<file path="src/rtl/simple_adder.sv">
// Unsigned W-bit adder with a combinational sum, a registered sum/carry stage and a sticky overflow flag.
// Define SIMPLE_ADDER_SAT_EN to clamp the sum to all-ones when the add carries out.
module simple_adder #(
  parameter int W = 8
) (
  input  logic         clk,
  input  logic         rst,
  input  logic [W-1:0] x_0,
  input  logic [W-1:0] x_1,
  input  logic         in_valid,
  input  logic         clr_ovf,
  output logic [W-1:0] result,
  output logic         carry,
  output logic [W-1:0] result_q,
  output logic         carry_q,
  output logic         out_valid,
  output logic         ovf_sticky
);

  logic [W:0]   w_sum;
  logic [W-1:0] w_wrap;
  logic         w_carry;
  logic [W-1:0] w_result;

  logic [W-1:0] r_result_q;
  logic         r_carry_q;
  logic         r_out_valid;
  logic         r_ovf_sticky;

  // Widen by one bit so the carry-out falls out of the same addition.
  assign w_sum   = {1'b0, x_0} + {1'b0, x_1};
  assign w_wrap  = w_sum[W-1:0];
  assign w_carry = w_sum[W];

`ifdef SIMPLE_ADDER_SAT_EN
  assign w_result = w_carry ? {W{1'b1}} : w_wrap;
`else
  assign w_result = w_wrap;
`endif

  assign result = w_result;
  assign carry  = w_carry;

  always_ff @(posedge clk) begin
    if (rst) begin
      r_result_q  <= '0;
      r_carry_q   <= 1'b0;
      r_out_valid <= 1'b0;
    end else begin
      r_out_valid <= in_valid;
      if (in_valid) begin
        r_result_q <= w_result;
        r_carry_q  <= w_carry;
      end
    end
  end

  // A carrying valid add outranks a simultaneous clear so no overflow is lost.
  always_ff @(posedge clk) begin
    if (rst) begin
      r_ovf_sticky <= 1'b0;
    end else if (in_valid && w_carry) begin
      r_ovf_sticky <= 1'b1;
    end else if (clr_ovf) begin
      r_ovf_sticky <= 1'b0;
    end
  end

  assign result_q   = r_result_q;
  assign carry_q    = r_carry_q;
  assign out_valid  = r_out_valid;
  assign ovf_sticky = r_ovf_sticky;

endmodule

</file>
<file path="config.mk">
export PLATFORM = asap7
export DESIGN_NAME = simple_adder
export DESIGN_NICKNAME = d
export VERILOG_FILES = /design/src/rtl/simple_adder.sv
export SDC_FILE = /design/constraint.sdc
export NUM_CORES = 1
export LEC_CHECK = 0
export BUFFER_PORTS_ARGS = -buffer_cell BUFx2_ASAP7_75t_R
export CAP_MARGIN = 20
export CORE_UTILIZATION = 30
export CORNER = BC
export CTS_BUF_LIST = BUFx16f_ASAP7_75t_R
export CTS_CLUSTER_DIAMETER = 25
export DETAILED_ROUTE_END_ITERATION = 10
export GPL_ROUTABILITY_DRIVEN = 1
export GPL_TIMING_DRIVEN = 0
export PLACE_DENSITY = 0.54
export SYNTH_ARGS = -nofsm -noshare
export SYNTH_HDL_FRONTEND = slang
export SYNTH_SLANG_ARGS = --single-unit
</file>
<file path="constraint.sdc">
# times in ps, capacitances in fF
create_clock -name clk -period 140 [get_ports clk]
set_clock_uncertainty 10 [all_clocks]
set_input_delay 0 -clock clk [delete_from_list [all_inputs] [get_ports clk]]
set_output_delay 0 -clock clk [all_outputs]
set_load 5 [all_outputs]
</file>
Word-level counts from Yosys, hierarchy flattened
Index checks and enable logic that the tools add are counted.
{"block": "word_totals", "ff_bits": 11, "output_inout_bits": 20}
{"block": "op_classes", "add_sub_neg": 1, "reduce_logical": 2, "n_mux": 2}
{"operator": "adder 8 x 8 -> 9 bit", "n": 1}
{"operator": "two-way mux 1 bit", "n": 2}
{"operator": "nonzero test 2 bit", "n": 1}
{"operator": "logical AND 1 bit", "n": 1}

Logic depth before layout (Yosys ltp)
Gate-level depths: netlist of run 1.
{"block": "logic_depth", "ltp_word": 3, "ltp_mapped": 7, "depth_no_buf": 7}

Least setup slack after synthesis of run 1
OpenSTA, ideal clock, no wires.
{"block": "synth_timing", "kind": "input -> register", "from": "input port x_0[0]", "to": "register r_result_q[4], in the netlist result_q[4]", "path_slack_ps": -11.4, "setup_time_ps": 15.1, "n_path_buf": 0, "arrival_ps": 126.3, "t_required_ps": 114.9, "stages": 7, "cell_sequence": "AND2x2 FAx1 INVx1 MAJx2 MAJx2 XNOR2x2 OA21x2"}
{"block": "synth_between", "elab_chain_len": 1}
{"element": "start: declaration", "line_no": "8", "text": "input logic [W-1:0] x_0,"}
{"element": "adder 8 x 8 -> 9 bit", "line_no": "31", "text": "assign w_sum = {1'b0, x_0} + {1'b0, x_1};"}
{"element": "net result[4]", "line_no": "12", "text": "output logic [W-1:0] result,"}
{"element": "end signal: assignment", "line_no": "52", "text": "r_result_q <= w_result;"}
{"element": "end: declaration", "line_no": "25", "text": "logic [W-1:0] r_result_q;"}
The timed path passes the listed nets, and every way through them passes these cells.
A chain may end at the register's enable or synchronous reset.

Worst setup path in the final report of run 1
{"block": "layout_timing", "from": "input port x_1[0]", "to": "output port result[6]"}
{"block": "layout_between", "elab_chain_len": 1}
{"element": "start: declaration", "line_no": "9", "text": "input logic [W-1:0] x_1,"}
{"element": "adder 8 x 8 -> 9 bit", "line_no": "31"}
{"element": "end: declaration", "line_no": "12"}
Every way passes these cells.

==> results.toml, run 1 <==
[worst_setup_path]
r2r_start = "ovf_sticky"
critPathKind = "input pin to output pin"
r2r_cells = 3
cp.required_ps = 130
arrival_ps = 144
cp_max_fo = 3
critPathCaptureType = "output pin"
reg2reg_to = "ovf_sticky"
r2r_slack_ps = 39
worstSetupStartpointType = "input pin"

[layout]
final_cell_mix = "BUFx2 (35), INVx1 (19), BUFx3 (13), DFFHQNx1 (11)"
layout_commonest_cell = "BUFx2"
fill_cells = 230
nNetsFinal = 178
layout-drive-gt1-share_pct = 62.82
n_antenna_cell = 0
area_growth_pct = 56.22

[hold_path]
hold_path_end = "result_q[3]"
hold_path.class = "input pin to flip-flop"
hp-start = "rst"
hold_depth = 5

[run]
maxCapViolations = 0

[global_route]
grt_pass1_vias = 1103
grt_max_degree = 11
overflow = 0
grt_pass1_wl_um = 437
track_usage_pct = 4.957

[floorplan]
dieArea_sq_um = 71.13
num_io_pins = 40
core_sq_um = 39.57
die_w_um = 8.434
die_y_um = 8.434
rows = 23
floorplan.initialDensity_pct = 31.39

[drt]
routed_wl_um = 267
vias_per_cell = 5.168
dr.pass1.iters = 2
wire_per_inst_um = 1.322
drc = 0
dr_total_vias = 1044
final_antenna_net_count = 0
drtIter0Drc = 16

[synth]
syn_area_sq_um = 12.42
synth_area_per_cell_sq_um = 0.1230
synth_nets = 122
synth_seq_cells = 11
synth.yosys.seq_area_share_pct = 25.82
synthFlopType = "DFFHQNx1"
synth_cells = 101
yosys_warnings = 1
async_flop_share_pct = 0
ys_types = 27

[placed_design]
place_congestion = 0.4801
port_buffers = 39
pre_cts_slack_ps = -33.08
hpwlAfterDp_um = 225.7

[sta]
setup_viol = 3
timing.slew.headroom_pct = 83.56
finalCriticalPeriod_ps = 153.8
fin_crit_sh_pct = 109.9
fin_ws_ps = -13.85
final-hold-violation-count = 0
rsz0062_at_grt = "true"
max_freq_mhz = 6500
whs_ps = 3.725
tightest_slew_ps = 52.61
final-max-slew-violation-count = 0

[clocking]
cts.sinks = 11
cts_buffers = 3
insertion_delay_ps = 27
cts-root-buf = "BUFx16f"
path_clk_slew_ps = 6
h-tree-depth = 1
cts_tree = "done"
clock_path_buffers = 2

[pwr]
vdd_drop_max_mv = 8.752
powerDensity_nw_per_um2 = 33120
power_leakage_nw = 13.24

[status]
outcome = "finished with violations"
violations = "negative setup slack"
## area by class of cell
| type | instances | area, sq um | share of cell area [%] |
|---|---|---|---|
| repair buffers | 51 | 4.505 | 23.22 |
| flip-flops and latches | 11 | 3.208 | 16.53 |
| plain buffers | 2 | 0.1458 | 0.7513 |
| clock inverters | 1 | 0.04374 | 0.2254 |
| inverters | 18 | 0.7873 | 4.057 |
| clock buffers | 3 | 0.9623 | 4.959 |
| well taps | 46 | 1.341 | 6.912 |
| multi-input cells | 70 | 8.413 | 43.35 |
## worst max-delay path, cell delays in order
cell and delay [ps]:
BUFx12f 10, AND2x4 13, FAx1 14, INVx1 11, MAJx2 22, AO21x2 20, NAND2x1 11, XNOR2x2 27
BUFx6f 14
## flip-flops by register name, indices dropped and copies added (netlist names)
name	cells
ovf_sticky	1
result_q	8
out_valid	1
carry_q	1
## cell usage after synthesis, drive strengths merged, types with 2 or more instances
master | n | area share (%)
INV | 18 | 6.3
DFFHQN | 11 | 26
XNOR2 | 11 | 15
OA21 | 8 | 6.6
NOR2 | 6 | 4.2
OR2 | 6 | 4.5
MAJ | 5 | 5.3
NAND2 | 5 | 3.5
OA211 | 5 | 4.7
AND2 | 3 | 2.1
AO21 | 3 | 2.1
XOR2 | 3 | 3.9
AND3 | 2 | 1.4
AND4 | 2 | 1.6
AO221 | 2 | 2.3
BUF | 2 | 1.2
OR3 | 2 | 1.8
## power by group
| part | switching [mW] | internal (mW) |
|---|---|---|
| Combinational | 0.121 | 0.129 |
| Sequential | 0.00494 | 0.134 |
| Clock | 0.0574 | 0.196 |
## timing repair
action,4_1_cts,5_1_grt
hold buffers,5,0
endpoints found under the setup margin,5,7
pin swaps,8,5
resized for setup,21,4
setup buffers,7,1
hold endpoints to repair,3,0
## routing by layer
metal  vias to the layer above  global-route usage, %  part of all wire, %  wire length (um)
M1                         440                      -                    -                 -
M7                           -                      0                    0                 0
M6                           0                      0                    0                 0
M2                         525                  9.033                   34                90
M3                          53                  10.28                   49               132
M5                           0                  3.529                  8.2                22
M4                          26                  1.501                  7.9                21
## per-stage QoR
step | power, mW | utilization, % | TNS, ps | cells | area (sq um)
6_report | 0.6428 | 49.04 | -35.52 | 202 | 19.41
5_1_grt | 0.6591 | 49.04 | -48.36 | 202 | 19.41
4_1_cts | 0.6428 | 48.82 | -29.70 | 202 | 19.32
3_5_place_dp | 0.3627 | 42.12 | -219.8 | 186 | 16.66
3_3_place_gp | 0.3615 | 42.12 | -211.2 | 186 | 16.66
2_1_floorplan | 0.2976 | - | -16.26 | 101 | 12.48
## kinds of logic (layout without fill, tap and decap cells)
kind of cell / count (synthesis) / in the layout / share of synthesized area, %
fa+ha+maj: 6 / 6 / 6.925
buf+inv: 20 / 75 / 7.512
simple gates: 28 / 28 / 20.89
xor+xnor: 14 / 14 / 18.43
flops: 11 / 11 / 25.82
compound gates: 22 / 22 / 20.42
## worst max path at each step
stage / from / cells after the start / slack, ps / endpoint
floorplan: x_0[0] / 7 / -11 / result_q[4]
global placement: x_0[0] / 9 / -33 / result[6]
detailed placement: x_0[0] / 9 / -33 / result[6]
CTS: x_1[0] / 9 / -15 / result[6]
global route: x_1[0] / 9 / -19 / result[6]
finish: x_1[0] / 9 / -14 / result[6]
Note: power is estimated with default switching activity, not from simulation.
==> run 2, diff against run 1 <==
CTS_BUF_LIST = BUFx2_ASAP7_75t_R BUFx4_ASAP7_75t_R BUFx8_ASAP7_75t_R   (was BUFx16f_ASAP7_75t_R)
==> results.toml, run 2 (same netlist as run 1, synthesis figures left out) <==
[layout]
largest_register_ffs = 8
nNetsFinal = 179
n_antenna_cell = 0
final_cell_mix = "BUFx2 (40), INVx1 (18), BUFx3 (13), DFFHQNx1 (11)"
layout_commonest_cell = "BUFx2"
fill_cells = 233
layout-drive-gt1-share_pct = 63.69
area_growth_pct = 51.06
fin_cells = 203

[sta]
setup_viol = 3
tightest_slew_ps = 52.53
max_freq_mhz = 6500
final-max-slew-violation-count = 0
fin_crit_sh_pct = 109.9
timing.slew.headroom_pct = 83.59
rsz0062_at_grt = "true"
finalCriticalPeriod_ps = 153.8
final-hold-violation-count = 0
fin_ws_ps = -13.85

[clocking]
clock_path_buffers = 2
cts.sinks = 11
cts_buffers = 3
insertion_delay_ps = 29
h-tree-depth = 1
cts_tree = "done"
path_clk_slew_ps = 16
cts-root-buf = "BUFx2"

[pwr]
powerDensity_nw_per_um2 = 24800
p_sw_mw = 0.1663
clockPowerShare_pct = 16.7
total_power_mw = 0.4653
p_seq_share_pct = 29.4
internal_power_mw = 0.2991
comb_power_share_pct = 53.9
switching_share_pct = 35.73
vdd_drop_max_mv = 5.326
power_leakage_nw = 12.46

[hold_path]
hold_depth = 4
hold_path.class = "input pin to flip-flop"
hold_path_end = "result_q[7]"
hp-start = "x_0[7]"

[worst_setup_path]
worstSetupStartpointType = "input pin"
path_cells = "BUFx12f -> AND2x4 -> FAx1 -> INVx1 -> MAJx2 -> AO21x2 -> NAND2x1 -> XNOR2x2 -> BUFx6f"
critPathKind = "input pin to output pin"
reg2reg_to = "ovf_sticky"
arrival_ps = 144
crit_slowest_cell = "XNOR2x2"
r2r_slack_ps = 40
critPathCaptureType = "output pin"
cp_max_fo = 3
crit_family = "adder cells"
critPathBufInv = 3
r2r_start = "ovf_sticky"
critPathMaxStageDelay_ps = 27
r2r_cells = 3
cp.required_ps = 130

[floorplan]
core_sq_um = 39.57
die_w_um = 8.434
num_io_pins = 40
die_y_um = 8.434
floorplan.initialDensity_pct = 31.39
rows = 23
dieArea_sq_um = 71.13

[drt]
vias_per_cell = 5.148
wl_m2_um = 91
dr.pass1.iters = 2
routed_wl_um = 264
drtIter0Drc = 12
wl_m3_um = 127
final_antenna_net_count = 0
wire_per_inst_um = 1.300
dr_total_vias = 1045
drc = 0
m4_length_um = 22

[global_route]
track_usage_pct = 4.874
grt_max_degree = 11
grt_pass1_wl_um = 437
gr-usage-m3_pct = 10.19
grt_pass1_vias = 1113
overflow = 0
grt_util_m2_pct = 9.203
top_usage_layer = "M3"
use_m4_pct = 1.501

[status]
outcome = "finished with violations"
violations = "negative setup slack"

[placed_design]
place_congestion = 0.4801
port_buffers = 39
placed_cells = 186
hpwlAfterDp_um = 225.7

[run]
maxCapViolations = 0
-- run 2: worst max path at each step --
stage / from / endpoint / slack, ps / cells past startpoint
6_report: x_1[0] / result[6] / -14 / 9
2_1_floorplan: x_0[0] / result_q[4] / -11 / 7
3_5_place_dp: x_0[0] / result[6] / -33 / 9
5_1_grt: x_1[0] / result[6] / -19 / 9
4_1_cts: x_1[0] / result[6] / -15 / 9
3_3_place_gp: x_0[0] / result[6] / -33 / 9
-- run 2: worst min-delay path, stage by stage --
cell	delay, ps
BUFx2	11
XOR2x2	18
XNOR2x1	8
OA21x2	17
-- run 2: per-stage QoR --
stage          area, sq um  setup TNS, ps  setup slack (ps)  util, %  hold slack (ps)
2_1_floorplan        12.48         -16.26            -11.00        -           -5.497
3_3_place_gp         16.66         -211.2            -32.57    42.12            10.70
3_5_place_dp         16.66         -219.8            -33.08    42.12            10.46
4_1_cts              18.68         -25.19            -14.84    47.20            2.179
5_1_grt              18.76         -48.36            -18.96    47.42            1.558
6_report             18.76         -35.50            -13.85    47.42            2.105
-- run 2: layout make-up --
class,instances,area (sq um),area share [%]
repair buffers,52,4.578,24.40
multi-input cells,70,8.413,44.83
well taps,46,1.341,7.148
flip-flops and latches,11,3.208,17.09
inverters,18,0.7873,4.196
clock buffers,4,0.2916,1.554
plain buffers,2,0.1458,0.7770
-- run 2: power by group through the flow --
| stage | logic (mW) | clock network, mW | registers [mW] |
|---|---|---|---|
| floorplan | 0.157 | 0 | 0.140 |
| global placement | 0.221 | 0 | 0.141 |
| detailed placement | 0.222 | 0 | 0.141 |
| CTS | 0.249 | 0.0785 | 0.137 |
| global route | 0.260 | 0.0835 | 0.137 |
| finish | 0.251 | 0.0776 | 0.137 |
-- run 2: per-layer routing --
| metal | share of wire, % | vias to the layer above |
|---|---|---|
| M1 | - | 442 |
| M5 | 8.3 | 0 |
| M6 | 0 | 0 |
| M4 | 8.3 | 27 |
| M7 | 0 | - |
| M2 | 34 | 521 |
| M3 | 48 | 55 |
-- run 2: repair_timing --
item,in CTS,in global routing
endpoints found under the hold margin,5,0
cloned,0,0
setup buffers,7,1
pin swaps,8,5
gates resized for setup,21,4
setup endpoints to repair,5,7
hold buffers,6,0
==> run 3, diff against run 2 <==
CORE_MARGIN = 2.5   (was not set)
CORE_UTILIZATION = 40   (was 30)
PLACE_DENSITY = 0.68   (was 0.54)
==> results.toml, run 3 (same netlist as run 1, synthesis figures left out) <==
[pwr]
clockPowerShare_pct = 15.7
internal_power_mw = 0.2949
powerDensity_nw_per_um2 = 24900
p_seq_share_pct = 29.4
p_sw_mw = 0.1697
power_leakage_nw = 12.56
comb_power_share_pct = 54.9
switching_share_pct = 36.52
vdd_drop_max_mv = 11.13

[placed_design]
hpwlAfterDp_um = 267.5
pre_cts_slack_ps = -33.53
port_buffers = 39
place_congestion = 0.4812
placed_area_sq_um = 16.43

[clocking]
clock_path_buffers = 2
cts_tree = "done"
cts-root-buf = "BUFx2"
insertion_delay_ps = 29
path_clk_slew_ps = 17
cts.sinks = 11
h-tree-depth = 1
cts_buffers = 3

[floorplan]
num_io_pins = 40
dieArea_sq_um = 111.8
rows = 19
core_sq_um = 28.26
die_y_um = 10.57
floorplan.initialDensity_pct = 43.96
die_w_um = 10.57

[global_route]
overflow = 0
grt_pass1_wl_um = 504
grt_pass1_vias = 1058
track_usage_pct = 3.521
grt_max_degree = 11

[hold_path]
hold_path.class = "input pin to flip-flop"

[sta]
finalCriticalPeriod_ps = 153.0
max_freq_mhz = 6536
tightest_slew_ps = 52.64
final-max-slew-violation-count = 0
fin_ws_ps = -13.00
timing.slew.headroom_pct = 83.55
final-hold-violation-count = 0
fin_crit_sh_pct = 109.3
rsz0062_at_grt = "true"
setup_viol = 3

[drt]
vias_per_cell = 5.347
drc = 0
dr_total_vias = 1048
routed_wl_um = 306
wire_per_inst_um = 1.561
dr.pass1.iters = 4
drtIter0Drc = 41
final_antenna_net_count = 0

[worst_setup_path]
crit_family = "adder cells"
crit_slowest_cell = "XNOR2x2"
critPathCaptureType = "output pin"
arrival_ps = 143
critPathBufInv = 3
cp_max_fo = 3
critPathMaxStageDelay_ps = 27
worstSetupStartpointType = "input pin"
path_cells = "BUFx12f -> AND2x4 -> FAx1 -> INVx1 -> MAJx2 -> AO21x2 -> NAND2x1 -> XNOR2x2 -> BUFx6f"
critPathKind = "input pin to output pin"
cp.required_ps = 130

[layout]
layout_commonest_cell = "BUFx2"
n_antenna_cell = 0
layout-drive-gt1-share_pct = 64.56
largest_register_ffs = 8
area_growth_pct = 50.24
final_cell_mix = "BUFx2 (39), INVx1 (18), BUFx3 (14), DFFHQNx1 (11)"
nNetsFinal = 180
fin_area_sq_um = 18.66

[status]
violations = "negative setup slack"
outcome = "finished with violations"

[run]
maxCapViolations = 0
==> run 3: cell types whose count changed in the layout (fill, tap and decap cells not counted), sizes merged <==
cell / change
INV: +1
==> run 3: routing by layer <==
metal / global-route usage (%) / vias up / routed length [um]
M7: 0 / - / 0
M2: 6.492 / 514 / 103
M5: 2.774 / 0 / 31
M4: 1.661 / 23 / 31
M3: 6.449 / 67 / 140
M1: - / 444 / -
M6: 0 / 0 / 0
==> run 3: cell type report <==
type | instances | area, sq um
Clock buffer | 3 | 0.2187
Sequential cell | 11 | 3.208
Clock inverter | 1 | 0.05832
Inverter | 18 | 0.7873
Tap cell | 38 | 1.108
Fill cell | 178 | 9.594
Multi-Input combinational cell | 70 | 8.471
Timing Repair Buffer | 53 | 4.666
Buffer | 2 | 0.1458
==> run 3: per-stage QoR <==
| step | hold slack [ps] | std cells | util (%) | setup TNS (ps) | total power, mW |
|---|---|---|---|---|---|
| detailed placement | 10.36 | 178 | 58.15 | -220.8 | 0.3645 |
| global placement | 10.04 | 178 | 58.15 | -208.7 | 0.3631 |
| CTS | 1.745 | 194 | 65.07 | -30.50 | 0.4622 |
| global route | 2.581 | 196 | 66.05 | -52.17 | 0.4808 |
| floorplan | -5.497 | 101 | - | -16.26 | 0.2976 |
| finish | 1.748 | 196 | 66.05 | -34.38 | 0.4646 |
==> run 3: tightest hold or removal path, cell delays in order <==
cell and delay (ps):
BUFx2 11, XOR2x2 18, XNOR2x1 8, OA21x2 17
==> run 3: worst paths after layout <==
path,start,cells past startpoint,endpoint,slack [ps]
max,x_1[0],9,result[6],-13
min,x_0[7],4,result_q[7],2
max reg2reg,ovf_sticky,3,ovf_sticky,40
min reg2reg,result_q[1],2,result_q[1],41
==> run 3: repair_timing <==
action / 4_1_cts / 5_1_grt
endpoints found under the hold margin: 5 / 0
setup buffers: 6 / 2
hold buffers: 6 / 0
setup endpoints to repair: 5 / 5
pin swaps: 9 / 4
gates resized for setup: 22 / 4
==> run 3: power by group through the flow <==
stage | Clock (mW) | Combinational [mW] | Sequential (mW)
after CTS | 0.0736 | 0.252 | 0.137
after global placement | 0 | 0.222 | 0.141
after detailed placement | 0 | 0.224 | 0.141
after floorplan | 0 | 0.157 | 0.140
after global routing | 0.0770 | 0.267 | 0.137
final | 0.0729 | 0.255 | 0.137
